This run uses the IHP SG13G2 PDK with a modified .lib file. The gates' delay, capacitance and power values were changed, so the results differ from those of the original IHP SG13G2. The other PDK files (.lef, .gds, wire RC) are unchanged.

$ cat src/rtl/perceptron_pkg.sv
// Shared types and helpers for the perceptron trainer: FSM state encoding,
// width derivation for the MAC accumulator and a saturating clamp.
package perceptron_pkg;

  typedef enum logic [2:0] {
    ST_IDLE      = 3'd0,
    ST_FETCH     = 3'd1,
    ST_MAC       = 3'd2,
    ST_DECIDE    = 3'd3,
    ST_UPDATE    = 3'd4,
    ST_EPOCH_END = 3'd5,
    ST_DONE      = 3'd6
  } state_e;

  // Ceiling log2 for elaboration-time width math; clog2(1) = 0.
  function automatic int clog2(input int value);
    int r;
    r = 0;
    for (int i = 0; i < 31; i++) begin
      if ((32'sd1 <<< i) < value) begin
        r = i + 1;
      end else begin
        r = r;
      end
    end
    return r;
  endfunction

  // Accumulator width: product width plus headroom for N_INPUTS+1 terms
  // (the bias counts as one extra term), so the sum can never overflow.
  function automatic int acc_width(input int data_w, input int weight_w, input int n_inputs);
    return data_w + weight_w + clog2(n_inputs + 1);
  endfunction

  // Clamp a wide signed sum into the signed range of 'width' bits.
  function automatic logic signed [63:0] sat_add(input logic signed [63:0] value, input int width);
    logic signed [63:0] hi;
    logic signed [63:0] lo;
    hi = (64'sd1 <<< (width - 1)) - 64'sd1;
    lo = -(64'sd1 <<< (width - 1));
    if (value > hi) begin
      return hi;
    end else if (value < lo) begin
      return lo;
    end else begin
      return value;
    end
  endfunction

endpackage

$ cat src/rtl/perceptron_mac.sv
// Sequential single-multiplier dot product: acc = bias + sum(w_i * x_i),
// one channel per cycle. done_o flags the cycle in which the final channel
// is being added, so acc_o is complete on the following cycle.
module perceptron_mac
  import perceptron_pkg::*;
#(
  parameter int N_INPUTS = 2,
  parameter int DATA_W   = 7,
  parameter int WEIGHT_W = 14,
  parameter int ACC_W    = acc_width(DATA_W, WEIGHT_W, N_INPUTS)
) (
  input  logic                         clk,
  input  logic                         rst_n,
  input  logic                         start_i,
  input  logic [WEIGHT_W-1:0]          bias_i,
  input  logic [N_INPUTS*WEIGHT_W-1:0] w_i,
  input  logic [N_INPUTS*DATA_W-1:0]   x_i,
  output logic [ACC_W-1:0]             acc_o,
  output logic                         done_o
);

  localparam int IDX_W = clog2(N_INPUTS + 1);
  localparam logic [IDX_W-1:0] LAST_IDX = IDX_W'(N_INPUTS - 1);
  localparam int PROD_W = WEIGHT_W + DATA_W;

  logic [IDX_W-1:0]         idx_q;
  logic [ACC_W-1:0]         acc_q;
  logic                     run_q;
  logic signed [PROD_W-1:0] prod_s;

  // Multiply the currently selected channel at full product width.
  always_comb begin
    prod_s = $signed(w_i[idx_q*WEIGHT_W +: WEIGHT_W]) * $signed(x_i[idx_q*DATA_W +: DATA_W]);
  end

  // Seed with the sign-extended bias, then add one product per cycle.
  always_ff @(posedge clk or negedge rst_n) begin
    if (!rst_n) begin
      idx_q <= '0;
      acc_q <= '0;
      run_q <= 1'b0;
    end else if (start_i) begin
      idx_q <= '0;
      acc_q <= {{(ACC_W-WEIGHT_W){bias_i[WEIGHT_W-1]}}, bias_i};
      run_q <= 1'b1;
    end else if (run_q) begin
      acc_q <= acc_q + {{(ACC_W-PROD_W){prod_s[PROD_W-1]}}, prod_s};
      if (idx_q == LAST_IDX) begin
        idx_q <= '0;
        run_q <= 1'b0;
      end else begin
        idx_q <= idx_q + {{(IDX_W-1){1'b0}}, 1'b1};
      end
    end
  end

  assign acc_o  = acc_q;
  assign done_o = run_q && (idx_q == LAST_IDX);

endmodule

$ cat src/rtl/perceptron_trainer.sv
// Single-layer perceptron trainer (Fausett rule). Samples arrive over a
// valid/ready handshake; training ends on the first error-free epoch or at
// the epoch cap. Weight storage and the control FSM live here.
module perceptron_trainer
  import perceptron_pkg::*;
#(
  parameter int N_INPUTS    = 2,
  parameter int DATA_W      = 7,
  parameter int WEIGHT_W    = 14,
  parameter int ALPHA_SHIFT = 0,
  parameter int MAX_EPOCHS  = 255,
  parameter int CNT_W       = 32,
  localparam int ACC_W      = acc_width(DATA_W, WEIGHT_W, N_INPUTS)
) (
  input  logic                         clk,
  input  logic                         rst_n,
  input  logic                         start,
  input  logic [CNT_W-1:0]             num_samples,
  input  logic [ACC_W-1:0]             theta,
  input  logic [N_INPUTS*DATA_W-1:0]   x_bus,
  input  logic signed [1:0]            t_bus,
  input  logic                         s_valid,
  output logic                         s_ready,
  output logic [N_INPUTS*WEIGHT_W-1:0] weights,
  output logic [WEIGHT_W-1:0]          bias,
  output logic                         busy,
  output logic                         update_pulse,
  output logic                         epoch_done,
  output logic                         done,
  output logic                         converged,
  output logic [CNT_W-1:0]             epoch_count
);

  localparam logic [CNT_W-1:0]  CNT_ONE = CNT_W'(1);
  localparam logic [CNT_W-1:0]  CNT_MAX = CNT_W'(MAX_EPOCHS);
  localparam logic [DATA_W-1:0] UNIT_X  = DATA_W'(1);

  state_e                       state_q, state_d;
  logic [N_INPUTS*WEIGHT_W-1:0] w_q, w_d, w_upd_s;
  logic [WEIGHT_W-1:0]          b_q, b_d;
  logic [N_INPUTS*DATA_W-1:0]   x_q, x_d;
  logic                         t_pos_q, t_pos_d;
  logic [CNT_W-1:0]             num_q, num_d;
  logic [ACC_W-1:0]             theta_q, theta_d;
  logic [CNT_W-1:0]             idx_q, idx_d;
  logic [CNT_W-1:0]             epoch_q, epoch_d;
  logic                         err_q, err_d;
  logic                         conv_q, conv_d;
  logic                         mac_start_s, mac_done_s;
  logic [ACC_W-1:0]             mac_acc_s;
  logic signed [ACC_W:0]        net_s, th_s;
  logic                         mismatch_s, last_s;

  // w + ((t * x) <<< ALPHA_SHIFT), saturated to the weight range.
  function automatic logic [WEIGHT_W-1:0] step_weight(input logic [WEIGHT_W-1:0] w,
                                                      input logic [DATA_W-1:0] x,
                                                      input logic t_pos);
    logic signed [63:0] w_ext;
    logic signed [63:0] step;
    logic signed [63:0] sum;
    w_ext = {{(64-WEIGHT_W){w[WEIGHT_W-1]}}, w};
    step  = {{(64-DATA_W){x[DATA_W-1]}}, x} <<< ALPHA_SHIFT;
    if (t_pos) begin
      sum = w_ext + step;
    end else begin
      sum = w_ext - step;
    end
    sum = sat_add(sum, WEIGHT_W);
    return sum[WEIGHT_W-1:0];
  endfunction

  perceptron_mac #(
    .N_INPUTS (N_INPUTS),
    .DATA_W   (DATA_W),
    .WEIGHT_W (WEIGHT_W),
    .ACC_W    (ACC_W)
  ) u_mac (
    .clk     (clk),
    .rst_n   (rst_n),
    .start_i (mac_start_s),
    .bias_i  (b_q),
    .w_i     (w_q),
    .x_i     (x_q),
    .acc_o   (mac_acc_s),
    .done_o  (mac_done_s)
  );

  // Candidate weights for an update step, one saturating adder per channel.
  always_comb begin
    w_upd_s = '0;
    for (int i = 0; i < N_INPUTS; i++) begin
      w_upd_s[i*WEIGHT_W +: WEIGHT_W] = step_weight(w_q[i*WEIGHT_W +: WEIGHT_W],
                                                    x_q[i*DATA_W +: DATA_W], t_pos_q);
    end
  end

  // Classification against the latched threshold; one extra bit keeps -theta exact.
  always_comb begin
    net_s      = {mac_acc_s[ACC_W-1], mac_acc_s};
    th_s       = {1'b0, theta_q};
    mismatch_s = t_pos_q ? !(net_s > th_s) : !(net_s < -th_s);
    last_s     = (idx_q == (num_q - CNT_ONE));
  end

  // Next-state and datapath control for the training FSM.
  always_comb begin
    state_d     = state_q;
    w_d         = w_q;
    b_d         = b_q;
    x_d         = x_q;
    t_pos_d     = t_pos_q;
    num_d       = num_q;
    theta_d     = theta_q;
    idx_d       = idx_q;
    epoch_d     = epoch_q;
    err_d       = err_q;
    conv_d      = conv_q;
    mac_start_s = 1'b0;
    case (state_q)
      ST_IDLE, ST_DONE: begin
        if (start) begin
          w_d     = '0;
          b_d     = '0;
          epoch_d = '0;
          err_d   = 1'b0;
          conv_d  = 1'b0;
          idx_d   = '0;
          num_d   = num_samples;
          theta_d = theta;
          if (num_samples == '0) begin
            conv_d  = 1'b1;
            state_d = ST_DONE;
          end else begin
            state_d = ST_FETCH;
          end
        end else begin
          state_d = state_q;
        end
      end
      ST_FETCH: begin
        if (s_valid) begin
          x_d         = x_bus;
          t_pos_d     = (t_bus > 2'sd0);
          mac_start_s = 1'b1;
          state_d     = ST_MAC;
        end else begin
          state_d = ST_FETCH;
        end
      end
      ST_MAC: begin
        if (mac_done_s) begin
          state_d = ST_DECIDE;
        end else begin
          state_d = ST_MAC;
        end
      end
      ST_DECIDE: begin
        if (mismatch_s) begin
          err_d   = 1'b1;
          state_d = ST_UPDATE;
        end else if (last_s) begin
          state_d = ST_EPOCH_END;
        end else begin
          idx_d   = idx_q + CNT_ONE;
          state_d = ST_FETCH;
        end
      end
      ST_UPDATE: begin
        w_d = w_upd_s;
        b_d = step_weight(b_q, UNIT_X, t_pos_q);
        if (last_s) begin
          state_d = ST_EPOCH_END;
        end else begin
          idx_d   = idx_q + CNT_ONE;
          state_d = ST_FETCH;
        end
      end
      ST_EPOCH_END: begin
        epoch_d = epoch_q + CNT_ONE;
        if (!err_q) begin
          conv_d  = 1'b1;
          state_d = ST_DONE;
        end else if ((epoch_q + CNT_ONE) == CNT_MAX) begin
          conv_d  = 1'b0;
          state_d = ST_DONE;
        end else begin
          err_d   = 1'b0;
          idx_d   = '0;
          state_d = ST_FETCH;
        end
      end
      default: begin
        state_d = ST_IDLE;
      end
    endcase
  end

  // State and datapath registers; reset discards any in-flight sample.
  always_ff @(posedge clk or negedge rst_n) begin
    if (!rst_n) begin
      state_q <= ST_IDLE;
      w_q     <= '0;
      b_q     <= '0;
      x_q     <= '0;
      t_pos_q <= 1'b0;
      num_q   <= '0;
      theta_q <= '0;
      idx_q   <= '0;
      epoch_q <= '0;
      err_q   <= 1'b0;
      conv_q  <= 1'b0;
    end else begin
      state_q <= state_d;
      w_q     <= w_d;
      b_q     <= b_d;
      x_q     <= x_d;
      t_pos_q <= t_pos_d;
      num_q   <= num_d;
      theta_q <= theta_d;
      idx_q   <= idx_d;
      epoch_q <= epoch_d;
      err_q   <= err_d;
      conv_q  <= conv_d;
    end
  end

  // Status outputs are pure decodes of the state register.
  assign s_ready      = (state_q == ST_FETCH);
  assign busy         = (state_q != ST_IDLE) && (state_q != ST_DONE);
  assign update_pulse = (state_q == ST_UPDATE);
  assign epoch_done   = (state_q == ST_EPOCH_END);
  assign done         = (state_q == ST_DONE);
  assign converged    = conv_q;
  assign weights      = w_q;
  assign bias         = b_q;
  assign epoch_count  = epoch_q;

endmodule

$ cat config.mk
export PLATFORM = ihp-sg13g2
export DESIGN_NAME = perceptron_trainer
export DESIGN_NICKNAME = d
export VERILOG_FILES = /design/src/rtl/perceptron_pkg.sv /design/src/rtl/perceptron_mac.sv /design/src/rtl/perceptron_trainer.sv
export SDC_FILE = /design/constraint.sdc
export NUM_CORES = 1
export LEC_CHECK = 0
export BUFFER_PORTS_ARGS = -buffer_cell sg13g2_buf_2
export CAP_MARGIN = 15
export CORE_MARGIN = 22
export CORE_UTILIZATION = 30
export DETAILED_ROUTE_END_ITERATION = 12
export LIB_FILES = /design/modified/sg13g2_stdcell_typ_1p20V_25C.lib
export PLACE_DENSITY = 0.44
export RECOVER_POWER = 50
export SYNTH_ARGS = -nofsm -noshare
export SYNTH_HDL_FRONTEND = slang
export SYNTH_SLANG_ARGS = --single-unit
$ cat constraint.sdc
create_clock -name clk -period 5.4 [get_ports clk]
set_input_delay 1.62 -clock clk [delete_from_list [all_inputs] [get_ports clk]]
set_output_delay 1.62 -clock clk [all_outputs]
set_load 0.05 [all_outputs]
$ cat ihp-sg13g2_excerpts/config.mk
# Some lines of ihp-sg13g2/config.mk
# The design's config.mk overrides what is set with ?=.
export DONT_USE_CELLS += \
sg13g2_lgcp_1 \
sg13g2_sighold \
sg13g2_slgcp_1 \
sg13g2_dfrbp_2
export IO_PLACER_V ?= Metal2
export IO_PLACER_H ?= Metal3
export CORE_MARGIN ?= 17.5
export PLACE_DENSITY ?= 0.65
export MIN_ROUTING_LAYER    ?= Metal2
export MAX_ROUTING_LAYER    ?= Metal5
$ cat ihp-sg13g2_excerpts/tech.lef
# Some lines of ihp-sg13g2/lef/sg13g2_tech.lef
LAYER Metal1
  TYPE ROUTING ;
  DIRECTION HORIZONTAL ;
  PITCH 0.42 ;
  WIDTH 0.16 ;
END Metal1
LAYER Metal2
  TYPE ROUTING ;
  DIRECTION VERTICAL ;
  PITCH 0.48 ;
  WIDTH 0.20 ;
END Metal2
LAYER Metal3
  TYPE ROUTING ;
  DIRECTION HORIZONTAL ;
  PITCH 0.42 ;
  WIDTH 0.20 ;
END Metal3
LAYER Metal4
  TYPE ROUTING ;
  DIRECTION VERTICAL ;
  PITCH 0.48 ;
  WIDTH 0.20 ;
END Metal4
LAYER Metal5
  TYPE ROUTING ;
  DIRECTION HORIZONTAL ;
  PITCH 0.42 ;
  WIDTH 0.20 ;
END Metal5
# Some lines of ihp-sg13g2/lef/sg13g2_stdcell.lef
SITE CoreSite
  CLASS CORE ;
  SIZE 0.48 BY 3.78 ;
END CoreSite
$ cat ihp-sg13g2_excerpts/setRC.tcl
# Some lines of ihp-sg13g2/setRC.tcl
# Resistance in kohm and capacitance in pF, per um of wire. Final timing uses extracted values instead.
set_layer_rc -layer Metal2 -resistance 2.53519E-03 -capacitance 1.69121E-04
set_layer_rc -layer Metal3 -resistance 1.54329E-03 -capacitance 1.82832E-04
set_layer_rc -layer Metal4 -resistance 6.31424E-04 -capacitance 1.66454E-04
set_layer_rc -layer Metal5 -resistance 6.84051E-04 -capacitance 8.57431E-05
set_wire_rc -signal -resistance 2.07259E-03 -capacitance 1.73072E-04
set_wire_rc -clock -resistance 2.48603E-03 -capacitance 1.44812E-04
$ cat ihp-sg13g2_excerpts/modified/cells.lib
/* modified .lib: these are not the original PDK's values */
/* Excerpt of the modified library that the flow read. It holds, for a selection of cell families,
   the type with the most instances after synthesis of the first run. Some cells of the worst setup
   path after layout of the first run are included. Some of that path's arcs have their delay table,
   with only the index points near the path's slews and loads. Of an arc's conditions, only those
   that set its delay on the path are kept. The other tables are samples, cut to their first index
   points. Other cells, attributes and tables are omitted. */
/* /design/modified/sg13g2_stdcell_typ_1p20V_25C.lib (modified) */
library (sg13g2_stdcell_typ_1p20V_25C) {
  delay_model : table_lookup;
  capacitive_load_unit (1,pf);
  leakage_power_unit : "1pW";
  time_unit : "1ns";
  voltage_unit : "1V";
  nom_voltage : 1.2;
  power_lut_template (POWER_7x7ds1) {
    variable_1 : input_transition_time;
    variable_2 : total_output_net_capacitance;
  }
  lu_table_template (TIMING_DELAY_7x7ds1) {
    variable_1 : input_net_transition;
    variable_2 : total_output_net_capacitance;
  }
  power_lut_template (passive_POWER_7x1ds1) {
    variable_1 : input_transition_time;
  }
  cell (sg13g2_a21o_2) {
    area : 14.5152;
    pin (X) {
      direction : "output";
      function : "((A1*A2)+B1)";
      timing () {
        related_pin : "A2";
        timing_sense : positive_unate;
        timing_type : combinational;
        when : "!B1";
        cell_fall (TIMING_DELAY_7x7ds1) {
          index_1 ("0.0186, 0.0966, 0.174");
          index_2 ("0.001, 0.0468, 0.078");
          values ( \
            "0.0930076, 0.150287, 0.177949", \
            "0.116731, 0.174054, 0.201904", \
            "0.134623, 0.192905, 0.220834" \
          );
        }
      }
    }
    pin (A1) {
      direction : "input";
      capacitance : 0.00246392;
    }
    pin (A2) {
      direction : "input";
      capacitance : 0.00245852;
    }
    pin (B1) {
      direction : "input";
      capacitance : 0.00233625;
    }
  }
  cell (sg13g2_a21oi_1) {
    area : 9.072;
    cell_leakage_power : 105.319;
    pin (Y) {
      direction : "output";
      function : "!((A1*A2)+B1)";
    }
    pin (A1) {
      direction : "input";
      capacitance : 0.00256183;
    }
    pin (A2) {
      direction : "input";
      capacitance : 0.00259207;
    }
    pin (B1) {
      direction : "input";
      capacitance : 0.00244655;
    }
  }
  cell (sg13g2_and2_1) {
    area : 9.072;
    cell_leakage_power : 132.106;
    pin (X) {
      direction : "output";
      function : "(A*B)";
    }
    pin (A) {
      direction : "input";
      capacitance : 0.00254256;
    }
    pin (B) {
      direction : "input";
      capacitance : 0.00253612;
    }
  }
  cell (sg13g2_and3_1) {
    area : 12.7008;
    pin (X) {
      direction : "output";
      function : "(A*B*C)";
      timing () {
        related_pin : "C";
        timing_sense : positive_unate;
        timing_type : combinational;
        cell_rise (TIMING_DELAY_7x7ds1) {
          index_1 ("0.0186, 0.0966, 0.174");
          index_2 ("0.001, 0.0234");
          values ( \
            "0.106055, 0.183674", \
            "0.13596, 0.214251", \
            "0.157362, 0.237155" \
          );
        }
      }
    }
    pin (A) {
      direction : "input";
      capacitance : 0.00253572;
    }
    pin (B) {
      direction : "input";
      capacitance : 0.00251441;
    }
    pin (C) {
      direction : "input";
      capacitance : 0.00252248;
    }
  }
  cell (sg13g2_buf_1) {
    area : 7.2576;
    cell_leakage_power : 121.349;
    pin (X) {
      direction : "output";
      function : "A";
      timing () {
        related_pin : "A";
        timing_sense : positive_unate;
        timing_type : combinational;
        cell_rise (TIMING_DELAY_7x7ds1) {
          index_1 ("0.0186, 0.0966, 0.174");
          index_2 ("0.001, 0.0234, 0.039");
          values ( \
            "0.0288265, 0.0668827, 0.0921568", \
            "0.0481251, 0.0865522, 0.111867", \
            "0.060197, 0.0990518, 0.124319" \
          );
        }
      }
    }
    pin (A) {
      direction : "input";
      capacitance : 0.00183335;
    }
  }
  cell (sg13g2_dfrbpq_1) {
    area : 48.9888;
    cell_leakage_power : 862.772;
    pin (Q) {
      direction : "output";
      function : "IQ";
      timing () {
        related_pin : "CLK";
        timing_sense : non_unate;
        timing_type : rising_edge;
        cell_rise (TIMING_DELAY_7x7ds1) {
          index_1 ("0.0186, 0.0966");
          index_2 ("0.001, 0.0234");
          values ( \
            "0.128176, 0.181676", \
            "0.158984, 0.212956" \
          );
        }
      }
    }
    pin (CLK) {
      direction : "input";
      capacitance : 0.00196647;
      internal_power () {
        rise_power (passive_POWER_7x1ds1) {
          index_1 ("0.0186, 0.0966, 0.174");
          values ( \
            "0.0132562, 0.0127926, 0.0128243" \
          );
        }
      }
    }
    pin (D) {
      direction : "input";
      capacitance : 0.00100793;
    }
    pin (RESET_B) {
      direction : "input";
      capacitance : 0.00361153;
    }
    ff (IQ,IQN) {
      clear : "RESET_B'";
      clocked_on : "CLK";
      next_state : "D";
    }
  }
  cell (sg13g2_inv_1) {
    area : 5.4432;
    cell_leakage_power : 64.2633;
    pin (Y) {
      direction : "output";
      function : "!(A)";
      timing () {
        related_pin : "A";
        timing_sense : negative_unate;
        timing_type : combinational;
        cell_rise (TIMING_DELAY_7x7ds1) {
          index_1 ("0.0186, 0.0966, 0.174");
          index_2 ("0.001, 0.0234");
          values ( \
            "0.0160405, 0.0662196", \
            "0.0310701, 0.0993556", \
            "0.0385783, 0.125603" \
          );
        }
      }
    }
    pin (A) {
      direction : "input";
      capacitance : 0.00226529;
    }
  }
  cell (sg13g2_mux2_1) {
    area : 18.144;
    cell_leakage_power : 229.095;
    pin (X) {
      direction : "output";
      function : "(!S*A0)+(S*A1)";
      timing () {
        related_pin : "A0";
        timing_sense : positive_unate;
        timing_type : combinational;
        cell_rise (TIMING_DELAY_7x7ds1) {
          index_1 ("0.0186, 0.0966, 0.174");
          index_2 ("0.001, 0.0234");
          values ( \
            "0.0653205, 0.123709", \
            "0.0946831, 0.153347", \
            "0.114664, 0.174066" \
          );
        }
      }
    }
    pin (A0) {
      direction : "input";
      capacitance : 0.00216883;
    }
    pin (A1) {
      direction : "input";
      capacitance : 0.00225;
    }
    pin (S) {
      direction : "input";
      capacitance : 0.00393924;
    }
  }
  cell (sg13g2_nand2_1) {
    area : 7.2576;
    cell_leakage_power : 90.1826;
    pin (Y) {
      direction : "output";
      function : "!(A*B)";
    }
    pin (A) {
      direction : "input";
      capacitance : 0.00227988;
    }
    pin (B) {
      direction : "input";
      capacitance : 0.00235271;
    }
  }
  cell (sg13g2_nand4_1) {
    area : 10.8864;
    pin (Y) {
      direction : "output";
      function : "!(A*B*C*D)";
      timing () {
        related_pin : "B";
        timing_sense : negative_unate;
        timing_type : combinational;
        cell_fall (TIMING_DELAY_7x7ds1) {
          index_1 ("0.0186, 0.0966");
          index_2 ("0.0234, 0.039, 0.0648");
          values ( \
            "0.231754, 0.345525, 0.533731", \
            "0.261539, 0.375868, 0.564779" \
          );
        }
      }
    }
    pin (A) {
      direction : "input";
      capacitance : 0.00226811;
    }
    pin (B) {
      direction : "input";
      capacitance : 0.00237817;
    }
    pin (C) {
      direction : "input";
      capacitance : 0.00239297;
    }
    pin (D) {
      direction : "input";
      capacitance : 0.00236948;
    }
  }
  cell (sg13g2_nor2_1) {
    area : 7.2576;
    cell_leakage_power : 124.385;
    pin (Y) {
      direction : "output";
      function : "!(A+B)";
      timing () {
        related_pin : "A";
        timing_sense : negative_unate;
        timing_type : combinational;
        cell_rise (TIMING_DELAY_7x7ds1) {
          index_1 ("0.0186, 0.0966, 0.174");
          index_2 ("0.001, 0.0234");
          values ( \
            "0.0293635, 0.121042", \
            "0.0459274, 0.142828", \
            "0.0549276, 0.161837" \
          );
        }
      }
    }
    pin (A) {
      direction : "input";
      capacitance : 0.00276702;
    }
    pin (B) {
      direction : "input";
      capacitance : 0.00265634;
    }
  }
  cell (sg13g2_o21ai_1) {
    area : 9.072;
    cell_leakage_power : 181.095;
    pin (Y) {
      direction : "output";
      function : "!((A1+A2)*B1)";
      timing () {
        related_pin : "A1";
        timing_sense : negative_unate;
        timing_type : combinational;
        cell_fall (TIMING_DELAY_7x7ds1) {
          index_1 ("0.0186, 0.0966");
          index_2 ("0.001, 0.0234");
          values ( \
            "0.0296593, 0.0904858", \
            "0.0468558, 0.112995" \
          );
        }
      }
      internal_power () {
        related_pin : "B1";
        rise_power (POWER_7x7ds1) {
          index_1 ("0.0186, 0.0966, 0.174");
          index_2 ("0.001, 0.0234");
          values ( \
            "0.00169162, 0.0022046", \
            "0.00153842, 0.00196884", \
            "0.00168653, 0.00182435" \
          );
        }
      }
    }
    pin (A1) {
      direction : "input";
      capacitance : 0.00300068;
    }
    pin (A2) {
      direction : "input";
      capacitance : 0.00297313;
    }
    pin (B1) {
      direction : "input";
      capacitance : 0.00285657;
    }
  }
  cell (sg13g2_or2_1) {
    area : 9.072;
    cell_leakage_power : 104.554;
    pin (X) {
      direction : "output";
      function : "(A+B)";
      timing () {
        related_pin : "B";
        timing_sense : positive_unate;
        timing_type : combinational;
        cell_rise (TIMING_DELAY_7x7ds1) {
          index_1 ("0.0966, 0.174");
          index_2 ("0.001, 0.0234");
          values ( \
            "0.0595916, 0.105354", \
            "0.0743772, 0.120721" \
          );
        }
      }
    }
    pin (A) {
      direction : "input";
      capacitance : 0.001975;
    }
    pin (B) {
      direction : "input";
      capacitance : 0.0018377;
    }
  }
  cell (sg13g2_xnor2_1) {
    area : 14.5152;
    cell_leakage_power : 325.261;
    pin (Y) {
      direction : "output";
      function : "!(A^B)";
      timing () {
        related_pin : "A";
        timing_sense : non_unate;
        timing_type : combinational;
        cell_rise (TIMING_DELAY_7x7ds1) {
          index_1 ("0.0186, 0.0966, 0.174, 0.3294");
          index_2 ("0.001, 0.0234");
          values ( \
            "0.0478686, 0.164045", \
            "0.0721053, 0.192353", \
            "0.0871615, 0.216803", \
            "0.107254, 0.260051" \
          );
        }
      }
      internal_power () {
        related_pin : "B";
        rise_power (POWER_7x7ds1) {
          index_1 ("0.0186, 0.0966");
          index_2 ("0.001, 0.0234");
          values ( \
            "0.00540917, 0.00538669", \
            "0.00517988, 0.00528708" \
          );
        }
      }
    }
    pin (A) {
      direction : "input";
      capacitance : 0.00449743;
    }
    pin (B) {
      direction : "input";
      capacitance : 0.00407065;
    }
  }
}
(results with the modified .lib)
* Cells and area after synthesis of the first run, for the excerpt's cell types
** Cells by type
- buf_1 :: count 357, area of all instances 2591.0 um^2
- o21ai_1 :: count 343, area of all instances 3111.7 um^2
- nor2_1 :: count 246, area of all instances 1785.4 um^2
- nand2_1 :: count 240, area of all instances 1741.8 um^2
- a21oi_1 :: count 239, area of all instances 2168.2 um^2
- xnor2_1 :: count 221, area of all instances 3207.9 um^2
- dfrbpq_1 :: count 207, area of all instances 10140.7 um^2
- inv_1 :: count 122, area of all instances 664.1 um^2
- mux2_1 :: count 87, area of all instances 1578.5 um^2
- and2_1 :: count 86, area of all instances 780.2 um^2
- or2_1 :: count 45, area of all instances 408.2 um^2
- and3_1 :: count 29, area of all instances 368.3 um^2
- nand4_1 :: count 21, area of all instances 228.6 um^2
- a21o_2 :: count 2, area of all instances 29.0 um^2
- types not in the excerpt (26) :: count 834, area of all instances 9753.7 um^2
- total :: count 3079, area of all instances 38557.3 um^2

* Cell delays on the worst setup path of the routed design of the first run
Extracted parasitics: loads include the wires, and delays are computed at the effective capacitance, not at the whole load.
** Launch
- Kind :: register to register
- Launch clock arrival :: 0.1326 ns
** Arc by arc
- dfrbpq_1 :: timing arc CLK -> Q, edge in and out rise -> rise, wire delay to the input 0.0000 ns, input transition 0.0138 ns, load 0.0167 pF, cell delay 0.1637 ns
- buf_1 :: timing arc A -> X, edge in and out rise -> rise, wire delay to the input 0.0002 ns, input transition 0.0622 ns, load 0.0318 pF, cell delay 0.0913 ns
- buf_1 :: timing arc A -> X, edge in and out rise -> rise, wire delay to the input 0.0005 ns, input transition 0.0786 ns, load 0.0320 pF, cell delay 0.0955 ns
- buf_1 :: timing arc A -> X, edge in and out rise -> rise, wire delay to the input 0.0006 ns, input transition 0.0789 ns, load 0.0297 pF, cell delay 0.0922 ns
- buf_1 :: timing arc A -> X, edge in and out rise -> rise, wire delay to the input 0.0003 ns, input transition 0.0737 ns, load 0.0281 pF, cell delay 0.0882 ns
- and2_1 :: timing arc A -> X, edge in and out rise -> rise, wire delay to the input 0.0002 ns, input transition 0.0698 ns, load 0.0107 pF, cell delay 0.1209 ns
- buf_1 :: timing arc A -> X, edge in and out rise -> rise, wire delay to the input 0.0001 ns, input transition 0.0572 ns, load 0.0343 pF, cell delay 0.0939 ns
- a22oi_1 :: timing arc A1 -> Y, edge in and out rise -> fall, wire delay to the input 0.0008 ns, input transition 0.0843 ns, load 0.0334 pF, cell delay 0.1598 ns
- xnor2_1 :: timing arc A -> Y, edge in and out fall -> fall, wire delay to the input 0.0005 ns, input transition 0.1627 ns, load 0.0063 pF, cell delay 0.1319 ns
- xnor2_1 :: timing arc A -> Y, edge in and out fall -> rise, wire delay to the input 0.0001 ns, input transition 0.0668 ns, load 0.0136 pF, cell delay 0.1295 ns
- xnor2_1 :: timing arc A -> Y, edge in and out rise -> rise, wire delay to the input 0.0001 ns, input transition 0.1240 ns, load 0.0216 pF, cell delay 0.1910 ns
- a221oi_1 :: timing arc A2 -> Y, edge in and out rise -> fall, wire delay to the input 0.0006 ns, input transition 0.1848 ns, load 0.0099 pF, cell delay 0.1186 ns
- (+8 left out)
- or2_1 :: timing arc B -> X, edge in and out rise -> rise, wire delay to the input 0.0002 ns, input transition 0.1504 ns, load 0.0091 pF, cell delay 0.0865 ns
- a21o_1 :: timing arc A2 -> X, edge in and out rise -> rise, wire delay to the input 0.0001 ns, input transition 0.0338 ns, load 0.0045 pF, cell delay 0.0756 ns
- nand4_1 :: timing arc B -> Y, edge in and out rise -> fall, wire delay to the input 0.0000 ns, input transition 0.0255 ns, load 0.0294 pF, cell delay 0.2781 ns
- and2_1 :: timing arc B -> X, edge in and out fall -> fall, wire delay to the input 0.0004 ns, input transition 0.3181 ns, load 0.0033 pF, cell delay 0.1628 ns
- a221oi_1 :: timing arc B2 -> Y, edge in and out fall -> rise, wire delay to the input 0.0000 ns, input transition 0.0321 ns, load 0.0083 pF, cell delay 0.1312 ns
- a221oi_1 :: timing arc C1 -> Y, edge in and out rise -> fall, wire delay to the input 0.0001 ns, input transition 0.1234 ns, load 0.0029 pF, cell delay 0.0458 ns
- a21o_2 :: timing arc A2 -> X, edge in and out fall -> fall, wire delay to the input 0.0000 ns, input transition 0.0510 ns, load 0.0141 pF, cell delay 0.1191 ns
- a21oi_2 :: timing arc A2 -> Y, edge in and out fall -> rise, wire delay to the input 0.0001 ns, input transition 0.0338 ns, load 0.0190 pF, cell delay 0.0811 ns
- and3_1 :: timing arc C -> X, edge in and out rise -> rise, wire delay to the input 0.0002 ns, input transition 0.0750 ns, load 0.0041 pF, cell delay 0.1386 ns
- o21ai_1 :: timing arc A1 -> Y, edge in and out rise -> fall, wire delay to the input 0.0000 ns, input transition 0.0406 ns, load 0.0048 pF, cell delay 0.0452 ns
- xor2_1 :: timing arc B -> X, edge in and out fall -> fall, wire delay to the input 0.0000 ns, input transition 0.0313 ns, load 0.0036 pF, cell delay 0.0820 ns
- a21oi_1 :: timing arc A2 -> Y, edge in and out fall -> rise, wire delay to the input 0.0000 ns, input transition 0.0468 ns, load 0.0018 pF, cell delay 0.0517 ns
** End of the path
- Data arrival time :: 3.9031 ns
- Data required time :: 5.4335 ns
- Slack :: 1.5304 ns

(results with the modified .lib)
==> results of run 1 <==
routing by layer:
layer	track usage, %	up-vias
Metal1	-	10280
Metal2	16.72	9430
Metal3	12.79	511
Metal4	0.08369	11
Metal5	0	-
logic make-up (layout without fill, tap and decap cells):
logic type | count (synthesis) | in the layout | share of synthesized area (%)
xor gates and xnor gates | 296 | 296 | 11.14
buffers and inverters | 592 | 506 | 12.79
and+or+nand+nor | 1087 | 1087 | 24.71
DFF | 207 | 207 | 26.30
AOI/OAI and AO/OA | 810 | 810 | 20.96
muxes | 87 | 87 | 4.094
sequential cells by signal, summed over array words and instances, names as in the netlist:
| name | count |
|---|---|
| epoch_count | 32 |
| idx_q | 32 |
| num_q | 32 |
| weights | 28 |
| theta_q | 23 |
| u_mac.acc_o | 23 |
| bias | 14 |
| x_q | 14 |
| state_q | 3 |
| u_mac.idx_q | 2 |
| converged | 1 |
| err_q | 1 |
| t_pos_q | 1 |
| u_mac.run_q | 1 |
final cells by class:
| cell class | instances | area, sq um | share of cell area (%) |
|---|---|---|---|
| multi-input cells | 2280 | 23490 | 60.97 |
| flip-flops and latches | 207 | 10140 | 26.32 |
| repair buffers | 349 | 2713 | 7.042 |
| clock buffers | 34 | 1506 | 3.909 |
| inverters | 123 | 675.0 | 1.752 |
worst paths after layout:
| check | startpoint | to | slack, ns | depth (start not counted) |
|---|---|---|---|---|
| max | u_mac.idx_q[0] | u_mac.acc_o[21] | 1.53 | 31 |
| min | idx_q[8] | idx_q[8] | 0.23 | 1 |
| max reg2reg | u_mac.idx_q[0] | u_mac.acc_o[21] | 1.53 | 31 |
| min reg2reg | idx_q[8] | idx_q[8] | 0.23 | 1 |
| max in group asynchronous | rst_n | bias[10] | 3.05 | 6 |
| min in group asynchronous | rst_n | num_q[8] | 1.75 | 1 |
per-stage QoR:
step	setup WS, ns	util [%]	hold slack, ns
3_3_place_gp	1.724	29.17	0.2282
2_1_floorplan	2.475	-	0.2090
4_1_cts	1.613	30.35	0.2290
5_1_grt	1.195	30.28	0.2460
3_5_place_dp	1.628	29.17	0.2258
6_report	1.530	30.28	0.2288
critical path: cells and delay by family (launching register included):
family                    cells  cell delay (ns)
and+or+nand+nor               9             1.22
DFF                           1             0.16
xor gates and xnor gates      5             0.67
buffers and inverters         5             0.46
AOI/OAI and AO/OA            12             1.25
cells in the final DEF, fill, tap and decap left out, types with 28 or more instances in the layout:
master,count
buf_1,250
buf_2,100
a22oi_1,110
inv_1,122
a21oi_1,239
o21ai_1,343
a21o_1,57
nand2_1,240
dfrbpq_1,207
a221oi_1,52
xor2_1,75
nor2_1,246
nor4_1,28
nand3b_1,30
nor2b_1,79
nand2b_1,43
or2_1,45
xnor2_1,221
and3_1,29
mux2_1,87
nand3_1,93
nor3_1,94
buf_16,33
and2_1,86
==> impl_metrics.ini, run 1 <==
[floorplanning]
taps = 0
die_h_microns = 402.5
die_area_sq_um = 162000
io_pins = 155
die_w_microns = 402.5
core_region_area_sq_um = 127200
num_rows = 94
initial_utilization_pct = 30.31

[drt]
wirelength_metal2_microns = 46050
first_iter_violations = 1150
vias_per_cell = 6.760
wl_metal3_microns = 44890
wl_metal4_microns = 2780
drc = 0
topRoutingLayerUsed = Metal5
firstDrtPassIters = 5
wl_per_cell_microns = 31.34
drt-total-wl_microns = 93810
ant_nets = 0
vias = 20230

[critical_path]
cp_slowest_stage_delay_ns = 0.28
critPathCaptureType = flop
cp_max_fo = 8
cp-start-kind = flop
crit_type = flop to flop
slowest_stage = nand4_1
worst_ep_arrival_time_ns = 3.90
required_ns = 5.43
crit_top_cell = buf_1

[timing]
period_needed_ns = 3.870
relSlewSlack_pct = 84.63
fmax_mhz = 258.4
rsz0062_at_grt = false
tns_ns = 0
hold_viol_final = 0
report.final.slew_viol_count = 0
setup_viol = 0
finClkSkew_ns = 0.006553
drv_fanout = 0
finalCritPeriodShare_pct = 71.66
worst_pin_slew_ns = 0.3853

[yosys]
synth_most_common_cell = buf_1
synth_seq_area_share_pct = 26.30
syn_inst = 3079
synth_commonest_cells = buf_1, o21ai_1, nor2_1
synth_top_area_share_pct = 26.30
syn_nets = 3154
netlist_top_cells_area = dfrbpq_1, xnor2_1, o21ai_1, buf_1, a21oi_1
syn-cell-area_sq_um = 38560
yosys_warnings = 1
syn_avg_cell_area_sq_um = 12.52
ys.flop_type = dfrbpq_1
ys_types = 40
synth_top_area_cell = dfrbpq_1
yosys_register_bits = 207

[placed_design]
place_hpwl_microns = 77690
placed_cells = 2959
place_congestion = 0.5008
portBuffers = 154
place_area_sq_um = 37120

[clock_tree]
cts_sinks = 207
clk_latency_ns = 0.14
path_clk_slew_ns = 0.01
post_cts_resized = 0
cts_tree = built
hold_buffers = 0
numCtsBuffers = 31
clock_path_buffers = 3
htreeDepth = 2
cts_setup_buffers = 0
cts-root-buf = buf_16

[finish]
postLayoutCellArea_sq_um = 38520
num_antenna_cells = 0
area_delta_synth_final_pct = -0.1036
fin_nets = 3067
fin_cells = 2993
n_fill_cell = 8772
drive_gt1_share_pct = 5.246

[grt]
track_usage_pct = 7.310
grt_max_degree = 9
antenna_found_initial = 0
grt_pass1_wl_microns = 140600
overflow = 0
grt_pass1_vias = 20080

[job]
maxCapViolCount = 0

[hold_path]
hp-class = flop to flop

[status]
outcome = finished, final reports clean
Power of run 1 is not shown: default switching activity piles up to over one toggle a cycle in this logic, so the estimate is an artifact.
==> inputs of run 2 (changes only) <==
clock period = 4.1 ns   (was 5.4 ns; I/O delays follow)
(results with the modified .lib)
==> impl_metrics.ini, run 2 (synthesis results as in run 1) <==
[status]
outcome = finished, final reports clean

[floorplanning]
die_h_microns = 402.5
taps = 0
die_area_sq_um = 162000
num_rows = 94
io_pins = 155
core_region_area_sq_um = 127200
die_w_microns = 402.5
initial_utilization_pct = 30.31

[drt]
firstDrtPassIters = 5
wl_per_cell_microns = 31.60
drc = 0
vias = 20190
first_iter_violations = 1199
ant_nets = 0
drt-total-wl_microns = 94640
vias_per_cell = 6.741

[clock_tree]
clk_latency_ns = 0.14
cts_sinks = 207
htreeDepth = 2
cts_setup_buffers = 0
cts-root-buf = buf_16
clock_path_buffers = 3
hold_buffers = 0
post_cts_resized = 0
cts_tree = built
numCtsBuffers = 31
path_clk_slew_ns = 0.01

[critical_path]
worst_ep_arrival_time_ns = 3.72
r2r_cells = 30
required_ns = 4.13
crit_type = flop to flop
r2r_slack_ns = 0.41
critPathCaptureType = flop
cp_max_fo = 8
slowest_stage = a221oi_1
cp_slowest_stage_delay_ns = 0.28
r2r-start = u_mac.idx_q[0]
cp-start-kind = flop
r2r_end = u_mac.acc_o[21]
crit_top_cell = buf_1

[finish]
fin_nets = 3069
seq_area_sq_um = 10140
drive_gt1_share_pct = 5.042
n_fill_cell = 8777
num_antenna_cells = 0
multi_input_area_sq_um = 23490
final_cell_mix = o21ai_1, buf_1, nor2_1, nand2_1, a21oi_1
area_delta_synth_final_pct = -0.09399
final_common_cell = o21ai_1

[timing]
fmax_mhz = 271.1
relSlewSlack_pct = 84.61
finClkSkew_ns = 0.01018
finalCritPeriodShare_pct = 89.96
rsz0062_at_grt = false
setup_viol = 0
worst_pin_slew_ns = 0.3858
report.final.slew_viol_count = 0
finalWorstSetupSlack_ns = 0.4115
tns_ns = 0
hold_viol_final = 0
period_needed_ns = 3.688
drv_fanout = 0

[placed_design]
place_congestion = 0.5181
place_hpwl_microns = 78200
preCtsSetupSlack_ns = 0.4160
portBuffers = 154

[grt]
grt_pass1_wl_microns = 141500
grt_max_degree = 9
overflow = 0
antenna_found_initial = 0
track_usage_pct = 7.364
grt_pass1_vias = 20170

[job]
maxCapViolCount = 0

[hold_path]
hold_depth = 1
hp-class = flop to flop
min_from = idx_q[8]
min_to = idx_q[8]
run 2: cell count changes in the layout (fill, tap and decap cells not counted), sizes merged:
cell / previous run / this run
buf: 383 / 385
run 2: area by class of cell:
cell class              instances  area share, %
flip-flops and latches        207          26.32
clock buffers                  34          3.909
inverters                     123          1.752
repair buffers                351          7.050
multi-input cells            2280          60.97
run 2: per-stage QoR:
| step | cell area [sq um] | utilization [%] | hold WS [ns] | std cells |
|---|---|---|---|---|
| after floorplan | 38560 | - | 0.2090 | 3079 |
| after global placement | 37130 | 29.18 | 0.2267 | 2961 |
| after detailed placement | 37130 | 29.18 | 0.2295 | 2961 |
| after CTS | 38640 | 30.37 | 0.2325 | 2995 |
| after global routing | 38530 | 30.28 | 0.2465 | 2995 |
| final | 38530 | 30.28 | 0.2302 | 2995 |
run 2: worst max-delay path by stage:
stage                   startpoint              end  slack [ns]  cells past startpoint
finish              u_mac.idx_q[0]  u_mac.acc_o[21]        0.41                     30
global route        u_mac.idx_q[0]  u_mac.acc_o[21]       0.004                     30
CTS                        x_q[11]  u_mac.acc_o[21]        0.37                     27
detailed placement         x_q[11]  u_mac.acc_o[21]        0.42                     27
global placement    u_mac.idx_q[0]  u_mac.acc_o[21]        0.50                     31
floorplan               weights[2]  u_mac.acc_o[21]        1.18                     37
run 2: worst max-delay path: cells and delay by family (launching register included):
family | cells | cell delay, ns
AO/OA/AOI/OAI | 11 | 1.09
AND/OR/NAND/NOR | 9 | 1.24
XOR/XNOR | 5 | 0.64
flip-flops | 1 | 0.16
buffers and inverters | 5 | 0.44
run 2: layer usage:
layer | share of wire, % | global-route usage (%) | up-vias | routed length (microns)
Metal5 | 0.069 | 0 | - | 65
Metal4 | 3.2 | 0.08369 | 16 | 2982
Metal3 | 48 | 12.97 | 465 | 45510
Metal2 | 49 | 16.74 | 9429 | 46080
Metal1 | - | - | 10280 | -
Power of run 2 is left out for the same reason.
==> inputs of run 3 (changes only) <==
ABC_AREA = 1   (was default)
(results with the modified .lib)
==> impl_metrics.ini, run 3 <==
[yosys]
ys.flop_type = dfrbpq_1
yosys_warnings = 1
syn_inst = 2762
synth_commonest_cells = nor2_1, inv_1, o21ai_1
ys_types = 38
syn_avg_cell_area_sq_um = 12.19
netlist_top_cells_area = dfrbpq_1, nor2_1, xnor2_1, o21ai_1, inv_1
synth_top_area_cell = dfrbpq_1
synth_seq_area_share_pct = 30.12
syn-cell-area_sq_um = 33670
syn_nets = 2837
synth_top_area_share_pct = 30.12
yosys_register_bits = 207
synth_most_common_cell = nor2_1

[grt]
overflow = 0
antenna_found_initial = 0
grt_pass1_vias = 17400
track_usage_pct = 6.533
grt_pass1_wl_microns = 112800
grt_max_degree = 9

[critical_path]
worst_ep_arrival_time_ns = 3.17
cp.buffers_inverters = 7
path_delay_family = simple AND/OR/NAND/NOR gates
cp-start-kind = flop
path_depth = 43
required_ns = 4.13
slowest_stage = dfrbpq_1
cp_slowest_stage_delay_ns = 0.18
crit_type = flop to flop
critPathCaptureType = flop
crit_top_cell = nand2_2
cp_max_fo = 8
r2r_cells = 43

[status]
outcome = finished, final reports clean

[floorplanning]
die_h_microns = 379.0
num_rows = 88
core_region_area_sq_um = 111300
taps = 0
initial_utilization_pct = 30.26
die_w_microns = 379.0
die_area_sq_um = 143700
io_pins = 155

[timing]
hold_viol_final = 0
period_needed_ns = 3.136
tns_ns = 0
setup_viol = 0
finalCritPeriodShare_pct = 76.49
rsz0062_at_grt = false
relSlewSlack_pct = 83.14
drv_fanout = 0
finClkSkew_ns = 0.005314
report.final.slew_viol_count = 0
worst_pin_slew_ns = 0.4227
fmax_mhz = 318.8

[finish]
final_common_cell = nor2_1
drive_gt1_share_pct = 12.91
num_antenna_cells = 0
multi_input_area_sq_um = 19580
area_delta_synth_final_pct = 5.604
fin_nets = 2978
final_cell_mix = nor2_1, inv_1, o21ai_1, xnor2_1, nand2_1
seq_area_sq_um = 10140
n_fill_cell = 7602

[clock_tree]
hold_buffers = 0
numCtsBuffers = 31
path_clk_slew_ns = 0.01
htreeDepth = 2
cts_tree = built
post_cts_resized = 0
cts_setup_buffers = 0
cts_sinks = 207
clk_latency_ns = 0.14
clock_path_buffers = 3
cts-root-buf = buf_16

[drt]
firstDrtPassIters = 4
wirelength_metal2_microns = 38350
wl_per_cell_microns = 25.12
wl_metal4_microns = 997
wl_metal3_microns = 33590
vias = 16770
vias_per_cell = 5.773
drc = 0
drt-total-wl_microns = 72950
first_iter_violations = 610
ant_nets = 0

[hold_path]
hold_depth = 2
hp-class = flop to flop

[job]
maxCapViolCount = 0

[placed_design]
portBuffers = 154
place_hpwl_microns = 61610
place_congestion = 0.4944
==> run 3: cell count changes after synthesis, sizes merged, moves of 51 or more <==
cell | before | now
inv | 123 | 366
buf | 469 | 171
nor2 | 250 | 565
o21ai | 343 | 237
and2 | 88 | 13
a22oi | 110 | 59
a21o | 59 | 4
nand3 | 93 | 14
nor2b | 81 | 144
mux2 | 87 | 20
a21oi | 246 | 174
==> run 3: area by class of cell <==
| type | instances | area share, % |
|---|---|---|
| timing repair buffer | 279 | 6.123 |
| multi-input combinational | 2018 | 55.07 |
| inverter | 366 | 6.051 |
| sequential | 207 | 28.52 |
| clock buffer | 34 | 4.235 |
==> run 3: cell families after synthesis <==
kind of cell	after synthesis	synth area share (%)
xor gates and xnor gates	281	12.11
buffers and inverters	537	11.71
DFF	207	30.12
and+or+nand+nor	1237	31.42
AOI/OAI and AO/OA	480	13.55
muxes	20	1.088
==> run 3: worst paths after layout <==
kind | from | slack, ns | to
max in group asynchronous | rst_n | 2.12 | epoch_count[14]
setup reg to reg | epoch_count[0] | 0.96 | idx_q[16]
hold / removal | idx_q[27] | 0.22 | idx_q[27]
hold reg to reg | idx_q[27] | 0.22 | idx_q[27]
setup / recovery | epoch_count[0] | 0.96 | idx_q[16]
min in group asynchronous | rst_n | 1.32 | x_q[1]
==> run 3: metrics by stage <==
| stage | hold slack [ns] | cells | util [%] | worst slack [ns] | area, sq um |
|---|---|---|---|---|---|
| 2_1_floorplan | 0.2060 | 2762 | - | 1.391 | 33670 |
| 3_3_place_gp | 0.2144 | 2870 | 30.72 | 1.049 | 34190 |
| 3_5_place_dp | 0.2220 | 2870 | 30.72 | 0.9662 | 34190 |
| 4_1_cts | 0.2262 | 2904 | 32.08 | 0.9498 | 35700 |
| 5_1_grt | 0.2345 | 2904 | 31.95 | 0.5472 | 35560 |
| 6_report | 0.2249 | 2904 | 31.95 | 0.9637 | 35560 |
==> run 3: worst reg2reg max path: cells and delay by family, from the launching register on <==
kind | cells | stage delay [ns]
xor gates and xnor gates | 1 | 0.07
buffers and inverters | 7 | 0.44
and+or+nand+nor | 33 | 2.21
DFF | 1 | 0.18
AOI/OAI and AO/OA | 2 | 0.13
==> run 3: metal layers <==
layer	share of wire, %	vias up	GRT usage (%)
Metal2	53	7454	15.15
Metal3	46	174	11.22
Metal4	1.4	4	0.1383
Metal1	-	9134	-
Metal5	0.011	-	0
Power of run 3 is left out for the same reason.
